## src/rtl/dehaze_axis_framer_if.sv

```systemverilog
// dehaze_axis_framer_if
// AXI4-Stream style bundle used on both sides of the framer.
//   tdata  : pixel word {8'h00, R, G, B}
//   tvalid : source has a word
//   tuser  : first pixel of a frame (used only by the master side)
//   tlast  : packet end
//   tready : sink can accept
// Modports:
//   master : drives tdata/tvalid/tuser/tlast, samples tready
//   slave  : samples tdata/tvalid/tlast, drives tready
interface dehaze_axis_framer_if #(
  parameter int DATA_W = 32
);
  logic [DATA_W-1:0] tdata;
  logic              tvalid;
  logic              tuser;
  logic              tlast;
  logic              tready;

  modport master (
    output tdata,
    output tvalid,
    output tuser,
    output tlast,
    input  tready
  );

  // Upstream TUSER is not part of the input contract, so it is left out here.
  modport slave (
    input  tdata,
    input  tvalid,
    input  tlast,
    output tready
  );
endinterface

```

## src/rtl/dehaze_axis_framer.sv

```systemverilog
// dehaze_axis_framer
// Output framing stage behind the haze-removal core. It buffers pixels in a
// small register FIFO, absorbs DMA backpressure and rebuilds the frame
// markers (TUSER / TLAST) from its own pixel counters. It also pulses a
// frame-done interrupt and flags misplaced upstream TLAST.
//
// Optional feature macro: FRAMER_LINE_TLAST_EN
//   defined     : TLAST on the last pixel of every line
//   not defined : TLAST only on the last pixel of the frame
//
// Ports:
//   ACLK      in   clock, all logic on the rising edge
//   ARESETn   in   synchronous active-low reset
//   enable    in   1 = accept input, 0 = stop accepting (FIFO keeps draining)
//   s_axis    slave  stream from the haze-removal core (TLAST checked only)
//   m_axis    master stream to the DMA with regenerated TUSER / TLAST
//   o_intr    out  one-cycle pulse after the last pixel of a frame leaves
//   o_err     out  sticky upstream TLAST misalignment flag
module dehaze_axis_framer #(
  parameter int IMG_WIDTH  = 512,
  parameter int IMG_HEIGHT = 512,
  parameter int DATA_W     = 32,
  parameter int FIFO_DEPTH = 4
) (
  input  logic                        ACLK,
  input  logic                        ARESETn,
  input  logic                        enable,
  dehaze_axis_framer_if.slave         s_axis,
  dehaze_axis_framer_if.master        m_axis,
  output logic                        o_intr,
  output logic                        o_err
);

  localparam int AW = $clog2(FIFO_DEPTH);
  localparam int CW = (IMG_WIDTH > 1) ? $clog2(IMG_WIDTH) : 1;
  localparam int RW = (IMG_HEIGHT > 1) ? $clog2(IMG_HEIGHT) : 1;
  localparam int NW = $clog2(IMG_WIDTH * IMG_HEIGHT);

  localparam logic [CW-1:0] COL_LAST = CW'(IMG_WIDTH - 1);
  localparam logic [RW-1:0] ROW_LAST = RW'(IMG_HEIGHT - 1);
  localparam logic [NW-1:0] CNT_LAST = NW'(IMG_WIDTH * IMG_HEIGHT - 1);

  // Pointers carry one extra wrap bit so full and empty are distinguishable.
  logic [AW:0]   wr_ptr_reg, wr_ptr_next;
  logic [AW:0]   rd_ptr_reg, rd_ptr_next;
  logic [CW-1:0] col_reg, col_next;
  logic [RW-1:0] row_reg, row_next;
  logic [NW-1:0] in_cnt_reg, in_cnt_next;
  logic          intr_reg, intr_next;
  logic          err_reg, err_next;

  logic          full;
  logic          empty;
  logic          s_ready;
  logic          push;
  logic          pop;
  logic          col_at_last;
  logic          row_at_last;
  logic [AW-1:0] wr_idx;
  logic [AW-1:0] rd_idx;

  logic [DATA_W-1:0] entry [FIFO_DEPTH];

  assign wr_idx = wr_ptr_reg[AW-1:0];
  assign rd_idx = rd_ptr_reg[AW-1:0];

  assign empty = (wr_ptr_reg == rd_ptr_reg);
  assign full  = (wr_ptr_reg[AW] != rd_ptr_reg[AW]) &&
                 (wr_ptr_reg[AW-1:0] == rd_ptr_reg[AW-1:0]);

  // Ready is forced low while reset is asserted so nothing is accepted then.
  assign s_ready = ARESETn && enable && !full;
  assign push    = s_axis.tvalid && s_ready;
  assign pop     = !empty && m_axis.tready;

  assign col_at_last = (col_reg == COL_LAST);
  assign row_at_last = (row_reg == ROW_LAST);

  // Storage: one register per entry, written only when the write pointer
  // selects it. A full FIFO never accepts, so the head entry stays stable
  // while the output is stalled.
  genvar gi;
  generate
    for (gi = 0; gi < FIFO_DEPTH; gi++) begin : g_entry
      logic [DATA_W-1:0] entry_reg;

      always_ff @(posedge ACLK) begin
        if (push && (wr_idx == AW'(gi))) begin
          entry_reg <= s_axis.tdata;
        end
      end

      assign entry[gi] = entry_reg;
    end
  endgenerate

  always_comb begin
    wr_ptr_next = wr_ptr_reg;
    rd_ptr_next = rd_ptr_reg;
    col_next    = col_reg;
    row_next    = row_reg;
    in_cnt_next = in_cnt_reg;
    intr_next   = 1'b0;
    err_next    = err_reg;

    if (push) begin
      wr_ptr_next = wr_ptr_reg + {{AW{1'b0}}, 1'b1};
      in_cnt_next = (in_cnt_reg == CNT_LAST) ? '0 : in_cnt_reg + 1'b1;
      // Only an early TLAST is an error; a missing one at frame end is
      // tolerated because the core drives it inconsistently.
      if (s_axis.tlast && (in_cnt_reg != CNT_LAST)) begin
        err_next = 1'b1;
      end
    end

    if (pop) begin
      rd_ptr_next = rd_ptr_reg + {{AW{1'b0}}, 1'b1};
      if (col_at_last) begin
        col_next = '0;
        row_next = row_at_last ? '0 : row_reg + 1'b1;
      end else begin
        col_next = col_reg + 1'b1;
      end
      intr_next = col_at_last && row_at_last;
    end
  end

  always_ff @(posedge ACLK) begin
    if (!ARESETn) begin
      wr_ptr_reg <= '0;
      rd_ptr_reg <= '0;
      col_reg    <= '0;
      row_reg    <= '0;
      in_cnt_reg <= '0;
      intr_reg   <= 1'b0;
      err_reg    <= 1'b0;
    end else begin
      wr_ptr_reg <= wr_ptr_next;
      rd_ptr_reg <= rd_ptr_next;
      col_reg    <= col_next;
      row_reg    <= row_next;
      in_cnt_reg <= in_cnt_next;
      intr_reg   <= intr_next;
      err_reg    <= err_next;
    end
  end

  assign s_axis.tready = s_ready;

  // Output sidebands are gated by valid so an empty FIFO presents all zeros.
  assign m_axis.tvalid = !empty;
  assign m_axis.tdata  = empty ? '0 : entry[rd_idx];
  assign m_axis.tuser  = !empty && (col_reg == '0) && (row_reg == '0);
`ifdef FRAMER_LINE_TLAST_EN
  assign m_axis.tlast  = !empty && col_at_last;
`else
  assign m_axis.tlast  = !empty && col_at_last && row_at_last;
`endif

  assign o_intr = intr_reg;
  assign o_err  = err_reg;

endmodule

```

## src/flat_wrapper.sv

```systemverilog
// flat-port wrapper written by rule: the top's interface ports become plain ports
module dehaze_axis_framer_flat 
#(
  parameter int IMG_WIDTH  = 512,
  parameter int IMG_HEIGHT = 512,
  parameter int DATA_W     = 32,
  parameter int FIFO_DEPTH = 4
)
  (ACLK, ARESETn, enable, o_intr, o_err, s_axis_tdata, s_axis_tvalid, s_axis_tlast, s_axis_tready, m_axis_tdata, m_axis_tvalid, m_axis_tuser, m_axis_tlast, m_axis_tready);
  dehaze_axis_framer_if #(.DATA_W(DATA_W)) s_axis_i ();
  dehaze_axis_framer_if #(.DATA_W(DATA_W)) m_axis_i ();
  input  logic ACLK;
  input  logic ARESETn;
  input  logic enable;
  output logic o_intr;
  output logic o_err;
  input wire logic [$bits(s_axis_i.tdata)-1:0] s_axis_tdata;
  input wire logic [$bits(s_axis_i.tvalid)-1:0] s_axis_tvalid;
  input wire logic [$bits(s_axis_i.tlast)-1:0] s_axis_tlast;
  output wire logic [$bits(s_axis_i.tready)-1:0] s_axis_tready;
  output wire logic [$bits(m_axis_i.tdata)-1:0] m_axis_tdata;
  output wire logic [$bits(m_axis_i.tvalid)-1:0] m_axis_tvalid;
  output wire logic [$bits(m_axis_i.tuser)-1:0] m_axis_tuser;
  output wire logic [$bits(m_axis_i.tlast)-1:0] m_axis_tlast;
  input wire logic [$bits(m_axis_i.tready)-1:0] m_axis_tready;
  assign s_axis_i.tdata = s_axis_tdata;
  assign s_axis_i.tvalid = s_axis_tvalid;
  assign s_axis_i.tlast = s_axis_tlast;
  assign s_axis_tready = s_axis_i.tready;
  assign m_axis_tdata = m_axis_i.tdata;
  assign m_axis_tvalid = m_axis_i.tvalid;
  assign m_axis_tuser = m_axis_i.tuser;
  assign m_axis_tlast = m_axis_i.tlast;
  assign m_axis_i.tready = m_axis_tready;
  dehaze_axis_framer #(.IMG_WIDTH(IMG_WIDTH), .IMG_HEIGHT(IMG_HEIGHT), .DATA_W(DATA_W), .FIFO_DEPTH(FIFO_DEPTH)) u_core (.ACLK(ACLK), .ARESETn(ARESETn), .enable(enable), .s_axis(s_axis_i), .m_axis(m_axis_i), .o_intr(o_intr), .o_err(o_err));
endmodule
```

## config.mk

```make
export PLATFORM = ihp-sg13g2
export DESIGN_NAME = dehaze_axis_framer_flat
export DESIGN_NICKNAME = d
export VERILOG_FILES = /design/src/rtl/dehaze_axis_framer_if.sv /design/src/rtl/dehaze_axis_framer.sv /design/src/flat_wrapper.sv
export SDC_FILE = /design/constraint.sdc
export NUM_CORES = 1
export LEC_CHECK = 0
export ABC_CLOCK_PERIOD_IN_PS = 1700
export BUFFER_PORTS_ARGS = -buffer_cell sg13g2_buf_4
export CAP_MARGIN = 20
export CORE_MARGIN = 20
export CORE_UTILIZATION = 59
export CTS_CLUSTER_DIAMETER = 30
export CTS_CLUSTER_SIZE = 6
export DETAILED_ROUTE_END_ITERATION = 6
export PLACE_DENSITY_LB_ADDON = 0.12
export SETUP_SLACK_MARGIN = 0.4
export SYNTH_ARGS = -nofsm -noshare
export SYNTH_HDL_FRONTEND = slang
export SYNTH_SLANG_ARGS = --single-unit
```

## constraint.sdc

```tcl
create_clock -name ACLK -period 1.7 [get_ports ACLK]
set_input_delay 0.17 -clock ACLK [delete_from_list [all_inputs] [get_ports ACLK]]
set_output_delay 0.17 -clock ACLK [all_outputs]
set_load 0.02 [all_outputs]
```

Yosys cells after proc, flatten, opt, wreduce, memory -nomap -nowiden --
Cells that the tools add are included. W data, S select, Z words.
Storage, ports and cells: word-level logic and storage cells 58, bits in registers 172, bits of input ports 38, output and inout bits 38
Cells by class: equal/unequal tests 10, add/sub/neg operators 5, magnitude comparators 1, bitwise logic cells 1, reductions and logical operators 23, mux-type cells 7
Operators with widths (number):
- $mux W32 | 3
- $bmux W32 S2 | 1
- $add A18 B1 Y18 const B | 1
- $add A9 B1 Y9 const B | 2
- $eq A18 B18 Y1 const B | 1
- $eq A9 B9 Y1 const B | 2
- $logic_not A9 Y1 | 2
- $mux W18 | 1
- $mux W9 | 2
- $ne A18 B18 Y1 const B | 1
- $logic_and A1 B1 Y1 | 15
- $add A3 B1 Y3 const B | 2
- $reduce_and A2 Y1 | 3
- $eq A2 B2 Y1 const B | 2
- $eq A3 B3 Y1 | 1
- $ge A3 B3 Y1 const B | 1
- $not A2 Y3 | 1
- $eq A2 B1 Y1 const B | 1
- $eq A2 B2 Y1 | 1
- $logic_not A1 Y1 | 2
- $logic_not A2 Y1 | 1
- $ne A1 B1 Y1 | 1

Logic depth before layout (Yosys ltp) --
Gate-level depths: netlist of the first run.
word-level depth 6, depth in mapped cells 9, depth with buffers taken out 6

Least setup slack after synthesis of the first run --
Ideal clock, no wire load.
kind register to register, start register u_core.rd_ptr_reg[0], end register u_core.g_entry[2].entry_reg[0], clock period less this slack 1327 ps, setup slack 373 ps, arrival time 1205 ps, buffers on the path 3, cell stages (with the launch flop) 9, cells stage by stage dfrbpq_1 > buf_16 > xnor2_1 > and3_1 > buf_4 > or2_1 > nor3_2 > buf_8 > mux2_1
On the way: word-level cells in the longest chain between the ends 6
RTL lines:
- from (decl) | line dehaze_axis_framer.sv:45 | logic [AW:0] rd_ptr_reg, rd_ptr_next;
- from (signal assigned) | line dehaze_axis_framer.sv:139 | rd_ptr_reg <= rd_ptr_next;
- $eq A2 B2 Y1 | line dehaze_axis_framer.sv:69 | (wr_ptr_reg[AW-1:0] == rd_ptr_reg[AW-1:0]);
- $logic_and A1 B1 Y1 | line dehaze_axis_framer.sv:68 | assign full = (wr_ptr_reg[AW] != rd_ptr_reg[AW]) &&
- $logic_not A1 Y1 | line dehaze_axis_framer.sv:72 | assign s_ready = ARESETn && enable && !full;
- $logic_and A1 B1 Y1 | line dehaze_axis_framer.sv:72
- $logic_and A1 B1 Y1 | line dehaze_axis_framer.sv:73 | assign push = s_axis.tvalid && s_ready;
- $logic_and A1 B1 Y1 | line dehaze_axis_framer.sv:88 | if (push && (wr_idx == AW'(gi))) begin
- to (signal assigned) | line dehaze_axis_framer.sv:89 | entry_reg <= s_axis.tdata;
- to (decl) | line dehaze_axis_framer.sv:85 | logic [DATA_W-1:0] entry_reg;
Every way passes these cells. A chain may end at the register's enable or synchronous reset.

Worst setup path in the final report of the first run --
start register u_core.rd_ptr_reg[2], end output m_axis_tdata[30]
On the way: word-level cells in the longest chain between the ends 2
RTL lines:
- $eq A3 B3 Y1 | line dehaze_axis_framer.sv:67 | assign empty = (wr_ptr_reg == rd_ptr_reg);
- $mux W32 | line dehaze_axis_framer.sv:152 | assign m_axis.tdata = empty ? '0 : entry[rd_idx];
- to (decl) | line flat_wrapper.sv:21 | output wire logic [$bits(m_axis_i.tdata)-1:0] m_axis_tdata;
Every way passes these cells.

==> flow_metrics.py, run 1 <==
metrics = {
    "run_status": {
        "status": "finished, violations left",
        "violations": "max-fanout violations",
    },
    "power_and_ir_drop": {
        "cellLeakagePower_nw": 456.3,
        "total_power_mw": 12.09,
        "irDropWorstVdd_v": 0.004495,
        "p_per_area_nw_per_um2": 578.7,
    },
    "finish": {
        "largest_register_ffs": 128,
        "stdcell_count": 1008,
        "antenna_cells": 0,
        "area_growth_pct": 41.04,
        "nNetsFinal": 1036,
        "final_cell_area_um2": 20900,
        "drive_above_1_share_pct": 21.53,
    },
    "sta": {
        "slew_viol_final": 0,
        "rsz0062_at_grt": "yes",
        "fin_hold_ws_ns": 0.09167,
        "clock_skew_ns": 0.007081,
        "tns_ns": 0,
        "drv_fanout": 1,
        "finalSetupViolCount": 0,
        "hold_viol_final": 0,
        "period_needed_ns": 1.512,
        "tightest_slew_ns": 0.2300,
        "slew-limit-headroom_pct": 90.83,
        "min_period_over_period_pct": 88.96,
        "max_freq_mhz": 661.2,
    },
    "setup_path": {
        "crit_path_end_kind": "output pin",
        "arrival_ns": 1.34,
        "criticalPathCategory": "reg2out",
        "path_cells": "xnor2_1 > and3_2 > inv_4 > buf_1 > buf_8 > and2_1 > buf_4",
        "cp_max_fo": 8,
        "start_kind": "register",
        "max_stage_delay_ns": 0.23,
        "worstPathRequired_ns": 1.53,
        "slowest_stage": "dfrbpq_1",
    },
    "clocking": {
        "clk_latency_ns": 0.38,
        "cts.path.max_buffers": 3,
        "cts_max_level": 5,
        "clk_pin_slew_ns": 0.03,
        "cts.sinks": 172,
        "cts_tree": "built",
        "numCtsBuffers": 49,
        "cts-root-buf": "buf_8",
    },
    "synthesis": {
        "syn_area_um2": 14820,
        "yosysTopAreaCellShare_pct": 56.87,
        "post-synth-top-area-cell": "dfrbpq_1",
        "synth_most_common_cell": "dfrbpq_1",
        "synth_warnings": 1,
        "synth_seq_cells": 172,
        "netlist_top_cells_count": "dfrbpq_1, mux2_1, and2_1",
        "yosys_most_used_dff": "dfrbpq_1",
        "syn-instance-count": 607,
        "synth_area_leaders": "dfrbpq_1, mux2_1, mux4_1",
        "avgSynthCellArea_um2": 24.41,
        "synthDistinctLibCells": 29,
        "seq_area_frac_synth_pct": 56.87,
    },
    "floorplan": {
        "tap_cells": 0,
        "start_util_pct": 60.54,
        "fp-row-count": 41,
        "die_area_um2": 39390,
        "die_w_um": 198.5,
        "die_h_um": 198.5,
        "core_area_um2": 24470,
        "ios": 76,
    },
    "placed_design": {
        "place_area_um2": 17060,
        "place_inst": 866,
        "place.gp.congestion": 0.5171,
        "dpl.hpwl_um": 18060,
        "io_buffers": 75,
    },
    "detailed_routing": {
        "ant_nets": 0,
        "drtIter0Drc": 363,
        "vias": 5926,
        "route.detailed.drc": 0,
        "firstDrtPassIters": 5,
        "drt_wl_total_um": 30080,
        "viasPerCell": 5.879,
        "wl_per_cell_um": 29.84,
    },
    "global_routing": {
        "grt_pass1_vias": 5971,
        "grt_max_degree": 17,
        "antenna_found_initial": 0,
        "use_metal3_pct": 13.49,
        "overflow": 0,
        "use_metal4_pct": 0,
        "grt_pass1_wl_um": 41320,
        "busiest_layer": "Metal2",
        "grt_use_total_pct": 9.064,
        "metal2_usage_pct": 23.99,
    },
    "flow_run": {
        "cap_violations": 0,
    },
    "hold_path": {
        "hp-class": "in2reg",
    },
}
[routing by layer]
metal	wire, µm	share of wire, %	vias to the layer above
Metal5	0	0	-
Metal4	1317	4.4	0
Metal3	11500	38	164
Metal2	17270	57	2797
Metal1	-	-	2965
[cells in the final DEF (no fill, tap or decap), types with 3 or more instances in the layout]
master,n
and4_1,6
buf_16,37
nor3_2,7
mux2_1,128
o21ai_1,3
and2_1,48
dlygate4sd3_1,34
and2_2,4
dfrbpq_1,160
inv_1,26
or2_1,3
nand3_1,17
buf_4,78
nor4_1,21
xnor2_1,32
mux4_1,32
nand2_1,18
nand4_1,7
nor2_1,19
buf_1,42
dfrbpq_2,12
buf_2,10
xor2_1,9
buf_8,60
nor4_2,3
tiehi,172
nor3_1,4
and3_2,3
a21oi_1,4
[cells by family (layout without fill, tap and decap cells)]
family / after synthesis / in the layout / synth area share, %
and+or+nand+nor: 166 / 166 / 10.57
muxes: 160 / 160 / 23.90
AOI/OAI and AO/OA: 9 / 9 / 0.6000
other: 1 / 172 / 0.04898
DFF: 172 / 172 / 56.87
xor gates and xnor gates: 41 / 41 / 4.017
buffers and inverters: 58 / 288 / 3.992
[through the flow]
stage                     setup WS, ns  util (%)
final                           0.1877     85.38
after global routing            0.1028     85.38
after detailed placement        0.1829     69.72
after CTS                       0.2343     81.16
after global placement          0.2155     69.72
after floorplan                 0.3864         -
[path summary, 6_finish.rpt]
path / from / to / slack, ns / cells past startpoint
setup / recovery: u_core.rd_ptr_reg[2] / m_axis_tdata[30] / 0.19 / 7
setup reg to reg: u_core.rd_ptr_reg[0] / u_core.g_entry[1].entry_reg[12] / 0.21 / 9
hold reg to reg: u_core.o_err / u_core.o_err / 0.29 / 2
hold / removal: m_axis_tready / u_core.col_reg[1] / 0.09 / 4
[worst max-delay path: cells and delay by family (launching register included)]
kind,cells,cell delay [ns]
flip-flops,1,0.23
XOR/XNOR,1,0.13
buffers and inverters,4,0.33
AND/OR/NAND/NOR,2,0.28
[final cells by class]
class / instances / area [µm²]
sequential: 172 / 8448
multi-input combinational: 376 / 5871
timing repair buffer: 212 / 3672
fill: 664 / 3578
clock buffer: 49 / 1504
tie: 172 / 1248
inverter: 15 / 87.09
clock inverter: 12 / 65.32
[report_power, final]
part           internal (mW)  switching (mW)
clock network           2.81            1.36
logic                  0.984           0.593
registers               6.14           0.196
[repair_timing]
item	4_1_cts	5_1_grt
setup endpoints to repair	159	179
pin swaps	10	13
hold buffers	34	0
gates resized for setup	94	79
setup buffers	23	24
hold endpoints to repair	117	0
(Power assumes the default switching activity.)
==> run 2, diff against run 1 <==
ABC_CLOCK_PERIOD_IN_PS = 1900   (was 1700)
CORE_UTILIZATION = 50   (was 59)
clock period = 1.9 ns   (was 1.7 ns; I/O delays follow)
==> run 2 against run 1 <==
Net effect:
- the flow still finishes with violations (max-fanout violations)
- via count shrank 11%
- total power shrank 12%
- final cell count is 5.8% lower
- register-to-register slack improved by 0.21 ns
- sequential power fell by 11%
- design area decreased by 6.7%
- hold slack got worse by 0.067 ns
- first-iteration DRC count shrank 25%
- global-route usage shrank 1.5 points
- wire length decreased by 15%
- count of clock-buffer cells in the layout unchanged
- sequential cell count unchanged
- highest routed layer unchanged
==> flow_metrics.py, run 2 (synthesis gave the netlist of run 1 again) <==
metrics = {
    "finish": {
        "utilization_pct": 68.22,
        "mostFrequentLayoutCell": "tiehi",
        "nNetsFinal": 978,
        "n_fill_cell": 1261,
        "area_growth_pct": 31.59,
        "stdcell_count": 950,
        "multi_input_area_um2": 5837,
        "largest_register_ffs": 128,
        "antenna_cells": 0,
        "mostFrequentLayoutCells": "tiehi, dfrbpq_1, mux2_1",
        "regArea_um2": 8442,
        "drive_above_1_share_pct": 19.79,
        "final_cell_area_um2": 19500,
    },
    "sta": {
        "tightest_slew_ns": 0.2782,
        "slew_viol_final": 0,
        "slew-limit-headroom_pct": 88.90,
        "setup_ws_ns": 0.4171,
        "drv_fanout": 1,
        "clock_skew_ns": 0.008537,
        "max_freq_mhz": 674.4,
        "min_period_over_period_pct": 78.05,
        "tns_ns": 0,
        "hold_viol_final": 0,
        "period_needed_ns": 1.483,
        "rsz0062_at_grt": "yes",
        "finalSetupViolCount": 0,
    },
    "setup_path": {
        "reg2reg_depth": 7,
        "cp_max_fo": 6,
        "start_kind": "register",
        "crit_path_end_kind": "register",
        "criticalPathCategory": "reg2reg",
        "r2r_setup_slack_ns": 0.42,
        "worstPathRequired_ns": 2.15,
        "rr_startpoint": "u_core.wr_ptr_reg[2]",
        "timing.rr.end": "u_core.g_entry[2].entry_reg[24]",
        "arrival_ns": 1.73,
    },
    "clocking": {
        "cts-root-buf": "buf_8",
        "cts_tree": "built",
        "numCtsBuffers": 49,
        "cts.sinks": 172,
        "cts_max_level": 5,
        "clk_latency_ns": 0.37,
        "clk_pin_slew_ns": 0.03,
        "cts.path.max_buffers": 3,
    },
    "global_routing": {
        "antenna_found_initial": 0,
        "grt_max_degree": 17,
        "grt_pass1_vias": 5816,
        "overflow": 0,
        "grt_use_total_pct": 7.570,
        "grt_pass1_wl_um": 39740,
    },
    "hold_path": {
        "holdCritStartpoint": "s_axis_tdata[20]",
        "hold_depth": 2,
        "hp-class": "in2reg",
        "min_to": "u_core.g_entry[1].entry_reg[20]",
    },
    "run_status": {
        "status": "finished, violations left",
        "violations": "max-fanout violations",
    },
    "floorplan": {
        "fp-row-count": 44,
        "core_area_um2": 28580,
        "die_area_um2": 45000,
        "die_h_um": 212.1,
        "die_w_um": 212.1,
        "ios": 76,
        "start_util_pct": 51.84,
        "tap_cells": 0,
    },
    "detailed_routing": {
        "vias": 5274,
        "wl_per_cell_um": 26.93,
        "metal2_length_um": 14350,
        "drt_wl_total_um": 25580,
        "firstDrtPassIters": 4,
        "viasPerCell": 5.552,
        "ant_nets": 0,
        "metal4WireLength_um": 358,
        "route.detailed.drc": 0,
        "wl_metal3_um": 10870,
        "drtIter0Drc": 273,
    },
    "power_and_ir_drop": {
        "irDropWorstVdd_v": 0.005607,
        "p_per_area_nw_per_um2": 548.8,
        "cellLeakagePower_nw": 726.3,
    },
    "placed_design": {
        "io_buffers": 75,
        "place.gp.congestion": 0.5092,
        "dpl.hpwl_um": 18300,
        "place_inst": 864,
        "dp_worst_setup_slack_ns": 0.2995,
        "place_area_um2": 17070,
    },
    "flow_run": {
        "cap_violations": 0,
    },
}
[run 2: what timing repair did]
item | CTS | global route
hold buffers | 3 | 8
setup buffers | 4 | 10
hold endpoints to repair | 3 | 10
resized for setup | 52 | 43
endpoints found under the setup margin | 69 | 118
cloned | 0 | 0
pin swaps | 3 | 7
[run 2: routing by layer]
layer | track usage (%) | up-vias | part of all wire (%)
Metal1 | - | 2839 | -
Metal2 | 19.12 | 2374 | 56
Metal3 | 11.89 | 61 | 42
Metal4 | 0.08882 | 0 | 1.4
Metal5 | 0 | - | 0
[run 2: cell type report]
type                    count  area share (%)
flip-flops and latches    172           43.30
multi-input cells         376           29.94
repair buffers            154           11.83
clock buffers              49           7.715
tie cells                 172           6.402
inverters                  15          0.4839
clock inverters            12          0.3350
[run 2: worst max path at each step]
stage | endpoint | slack (ns) | cells past startpoint | start
after floorplan | u_core.g_entry[2].entry_reg[0] | 0.57 | 8 | u_core.rd_ptr_reg[0]
after global placement | m_axis_tdata[18] | 0.30 | 5 | u_core.rd_ptr_reg[0]
after detailed placement | m_axis_tdata[18] | 0.30 | 5 | u_core.rd_ptr_reg[0]
after CTS | m_axis_tdata[20] | 0.40 | 5 | u_core.rd_ptr_reg[0]
after global routing | m_axis_tdata[20] | 0.34 | 7 | u_core.wr_ptr_reg[0]
final | u_core.g_entry[2].entry_reg[24] | 0.42 | 7 | u_core.wr_ptr_reg[2]
[run 2: where the power goes]
group,switching (mW),total (mW),internal [mW]
Sequential,0.161,5.66,5.50
Combinational,0.490,1.34,0.852
Clock,1.18,3.70,2.52
Total,1.84,10.7,8.86
[run 2: stage by stage]
step	power (mW)	hold WS (ns)
after floorplan	6.431	0.2696
after global placement	6.812	0.2802
after detailed placement	6.840	0.2935
after CTS	10.61	0.0005637
after global routing	11.06	0.0002832
final	10.70	0.02441
[run 2: worst max-delay path, cell delays in order (launching register included)]
cell	delay, ns
dfrbpq_2	0.20
xor2_1	0.12
and3_2	0.15
or2_1	0.17
nor3_2	0.20
buf_4	0.20
buf_2	0.15
mux2_1	0.18
==> run 3, diff against run 2 <==
ABC_CLOCK_PERIOD_IN_PS = 1190   (was 1900)
clock period = 1.19 ns   (was 1.9 ns; I/O delays follow)
==> run 3 against run 2 <==
Net effect:
- the run ends with max-fanout violations, negative setup slack unresolved
- critical path type is now reg2out
- die area stayed put
- setup slack worse by 0.72 ns
- global-route usage is 0.55 points higher
- via count is 7.2% higher
==> flow_metrics.py, run 3 (synthesis gave the netlist of run 1 again) <==
metrics = {
    "floorplan": {
        "tap_cells": 0,
        "core_area_um2": 28580,
        "start_util_pct": 51.84,
        "die_area_um2": 45000,
        "die_w_um": 212.1,
        "ios": 76,
        "die_h_um": 212.1,
        "fp-row-count": 44,
    },
    "finish": {
        "drive_above_1_share_pct": 25.31,
        "antenna_cells": 0,
        "mostFrequentLayoutCell": "tiehi",
        "largest_register_ffs": 128,
        "nNetsFinal": 1063,
        "stdcell_count": 1035,
        "area_growth_pct": 46.11,
        "n_fill_cell": 1041,
        "mostFrequentLayoutCells": "tiehi, dfrbpq_1, mux2_1",
    },
    "placed_design": {
        "dpl.hpwl_um": 18970,
        "place_inst": 903,
        "io_buffers": 75,
        "dp_worst_setup_slack_ns": -0.07859,
        "place.gp.congestion": 0.5128,
    },
    "power_and_ir_drop": {
        "pwr-share-seq_pct": 52.6,
        "p_comb_share_pct": 12.9,
        "switching_share_pct": 17.24,
        "clock_power_share_pct": 34.4,
        "p_switching_mw": 2.957,
        "cellLeakagePower_nw": 661.0,
        "p_per_area_nw_per_um2": 792.2,
        "total_power_mw": 17.15,
        "internal_power_mw": 14.19,
        "irDropWorstVdd_v": 0.01567,
    },
    "hold_path": {
        "hp-class": "in2reg",
    },
    "setup_path": {
        "critPathLaunch": "u_core.rd_ptr_reg[1]",
        "max_stage_delay_ns": 0.19,
        "arrival_ns": 1.37,
        "crit_path_end_kind": "output pin",
        "reg2reg_depth": 10,
        "crit_family": "buffers and inverters",
        "timing.rr.end": "u_core.g_entry[2].entry_reg[12]",
        "criticalPathCategory": "reg2out",
        "crit_cells": 8,
        "timing.critical_path.buf_inv": 5,
        "rr_startpoint": "u_core.rd_ptr_reg[0]",
        "r2r_setup_slack_ns": -0.29,
        "cp_max_fo": 7,
        "path_cells": "xnor2_1 > buf_1 > and3_1 > buf_8 > buf_1 > buf_8 > nor3_2 > buf_4",
        "start_kind": "register",
        "crit_path_end": "m_axis_tuser",
        "slowest_stage": "dfrbpq_2",
        "worstPathRequired_ns": 1.07,
    },
    "sta": {
        "setup_ws_ns": -0.2992,
        "clock_skew_ns": 0.01126,
        "max_freq_mhz": 671.5,
        "drv_fanout": 1,
        "slew_viol_final": 0,
        "tns_ns": -44.16,
        "slew-limit-headroom_pct": 90.20,
        "rsz0062_at_grt": "yes",
        "hold_viol_final": 0,
        "finalSetupViolCount": 204,
        "tightest_slew_ns": 0.2456,
        "period_needed_ns": 1.489,
        "min_period_over_period_pct": 125.1,
    },
    "global_routing": {
        "antenna_found_initial": 0,
        "grt_pass1_vias": 6288,
        "grt_pass1_wl_um": 42780,
        "grt_use_total_pct": 8.124,
        "grt_max_degree": 17,
        "overflow": 0,
    },
    "flow_run": {
        "cap_violations": 0,
    },
    "clocking": {
        "numCtsBuffers": 49,
        "cts-root-buf": "buf_8",
        "cts.sinks": 172,
        "cts.path.max_buffers": 3,
        "clk_pin_slew_ns": 0.03,
        "clk_latency_ns": 0.38,
        "cts_max_level": 5,
        "cts_tree": "built",
    },
    "detailed_routing": {
        "drt_wl_total_um": 27380,
        "wl_per_cell_um": 26.46,
        "drtIter0Drc": 179,
        "vias": 5654,
        "viasPerCell": 5.463,
        "route.detailed.drc": 0,
        "firstDrtPassIters": 4,
        "ant_nets": 0,
    },
    "run_status": {
        "status": "finished, violations left",
        "violations": "max-fanout violations, negative setup slack",
    },
}
## run 3: changes by cell type in the layout (fill, tap and decap cells not counted), moves of 9 or more
cell	change
buf_1	+18
buf_16	+19
buf_2	+11
buf_4	-9
buf_8	+24
dlygate4sd3_1	+22
nor4_1	-19
nor4_2	+19
## run 3: layout make-up
class / instances / area (µm²) / share of cell area [%]
Clock buffer: 49 / 1504 / 6.948
Multi-Input combinational cell: 376 / 6100 / 28.18
Tie cell: 172 / 1248 / 5.766
Timing Repair Buffer: 239 / 4193 / 19.37
Clock inverter: 12 / 65.32 / 0.3017
Inverter: 15 / 94.35 / 0.4358
Sequential cell: 172 / 8442 / 39.00
## run 3: power groups by stage
stage / combinational (mW) / clock [mW] / sequential [mW]
2_1_floorplan: 1.46 / 0 / 8.99
3_5_place_dp: 1.92 / 0 / 9.09
6_report: 2.22 / 5.91 / 9.03
3_3_place_gp: 1.90 / 0 / 9.07
4_1_cts: 2.18 / 5.96 / 9.03
5_1_grt: 2.37 / 6.22 / 9.08
## run 3: timing repair
item                                    CTS  global route
endpoints found under the setup margin  209           210
endpoints found under the hold margin   129             0
hold buffers                             33             0
gates resized for setup                 106            42
cloned                                    0             0
setup buffers                            28            10
pin swaps                                45            23
## run 3: per-layer routing
layer | vias to the layer above | track usage (%) | routed length, µm
Metal3 | 58 | 12.60 | 11460
Metal2 | 2586 | 20.71 | 15680
Metal1 | 3008 | - | -
Metal5 | - | 0 | 14
Metal4 | 2 | 0.09869 | 227
## run 3: worst register-to-register path: stages (launching register included)
cell	delay, ns
dfrbpq_2	0.19
xnor2_1	0.11
buf_1	0.09
buf_1	0.07
and3_2	0.11
buf_8	0.08
or2_1	0.14
nor3_2	0.17
buf_8	0.16
buf_16	0.09
mux2_1	0.15
## run 3: worst min path at each step
stage	startpoint	end	slack (ns)	depth (start not counted)
6_report	m_axis_tready	u_core.rd_ptr_reg[0]	0.04	4
5_1_grt	m_axis_tready	u_core.rd_ptr_reg[0]	0.04	4
4_1_cts	m_axis_tready	u_core.rd_ptr_reg[0]	0.03	4
3_5_place_dp	u_core.o_err	u_core.o_err	0.29	2
3_3_place_gp	u_core.o_err	u_core.o_err	0.28	2
2_1_floorplan	s_axis_tlast	u_core.o_err	0.24	2
## run 3: metrics by stage
step                      utilization, %  area [µm²]  hold slack [ns]
after floorplan                        -       16450           0.2358
after global placement             62.63       17900           0.2803
after detailed placement           62.63       17900           0.2932
after CTS                          73.96       21140          0.03468
after global routing               75.74       21650          0.03574
final                              75.74       21650          0.04034
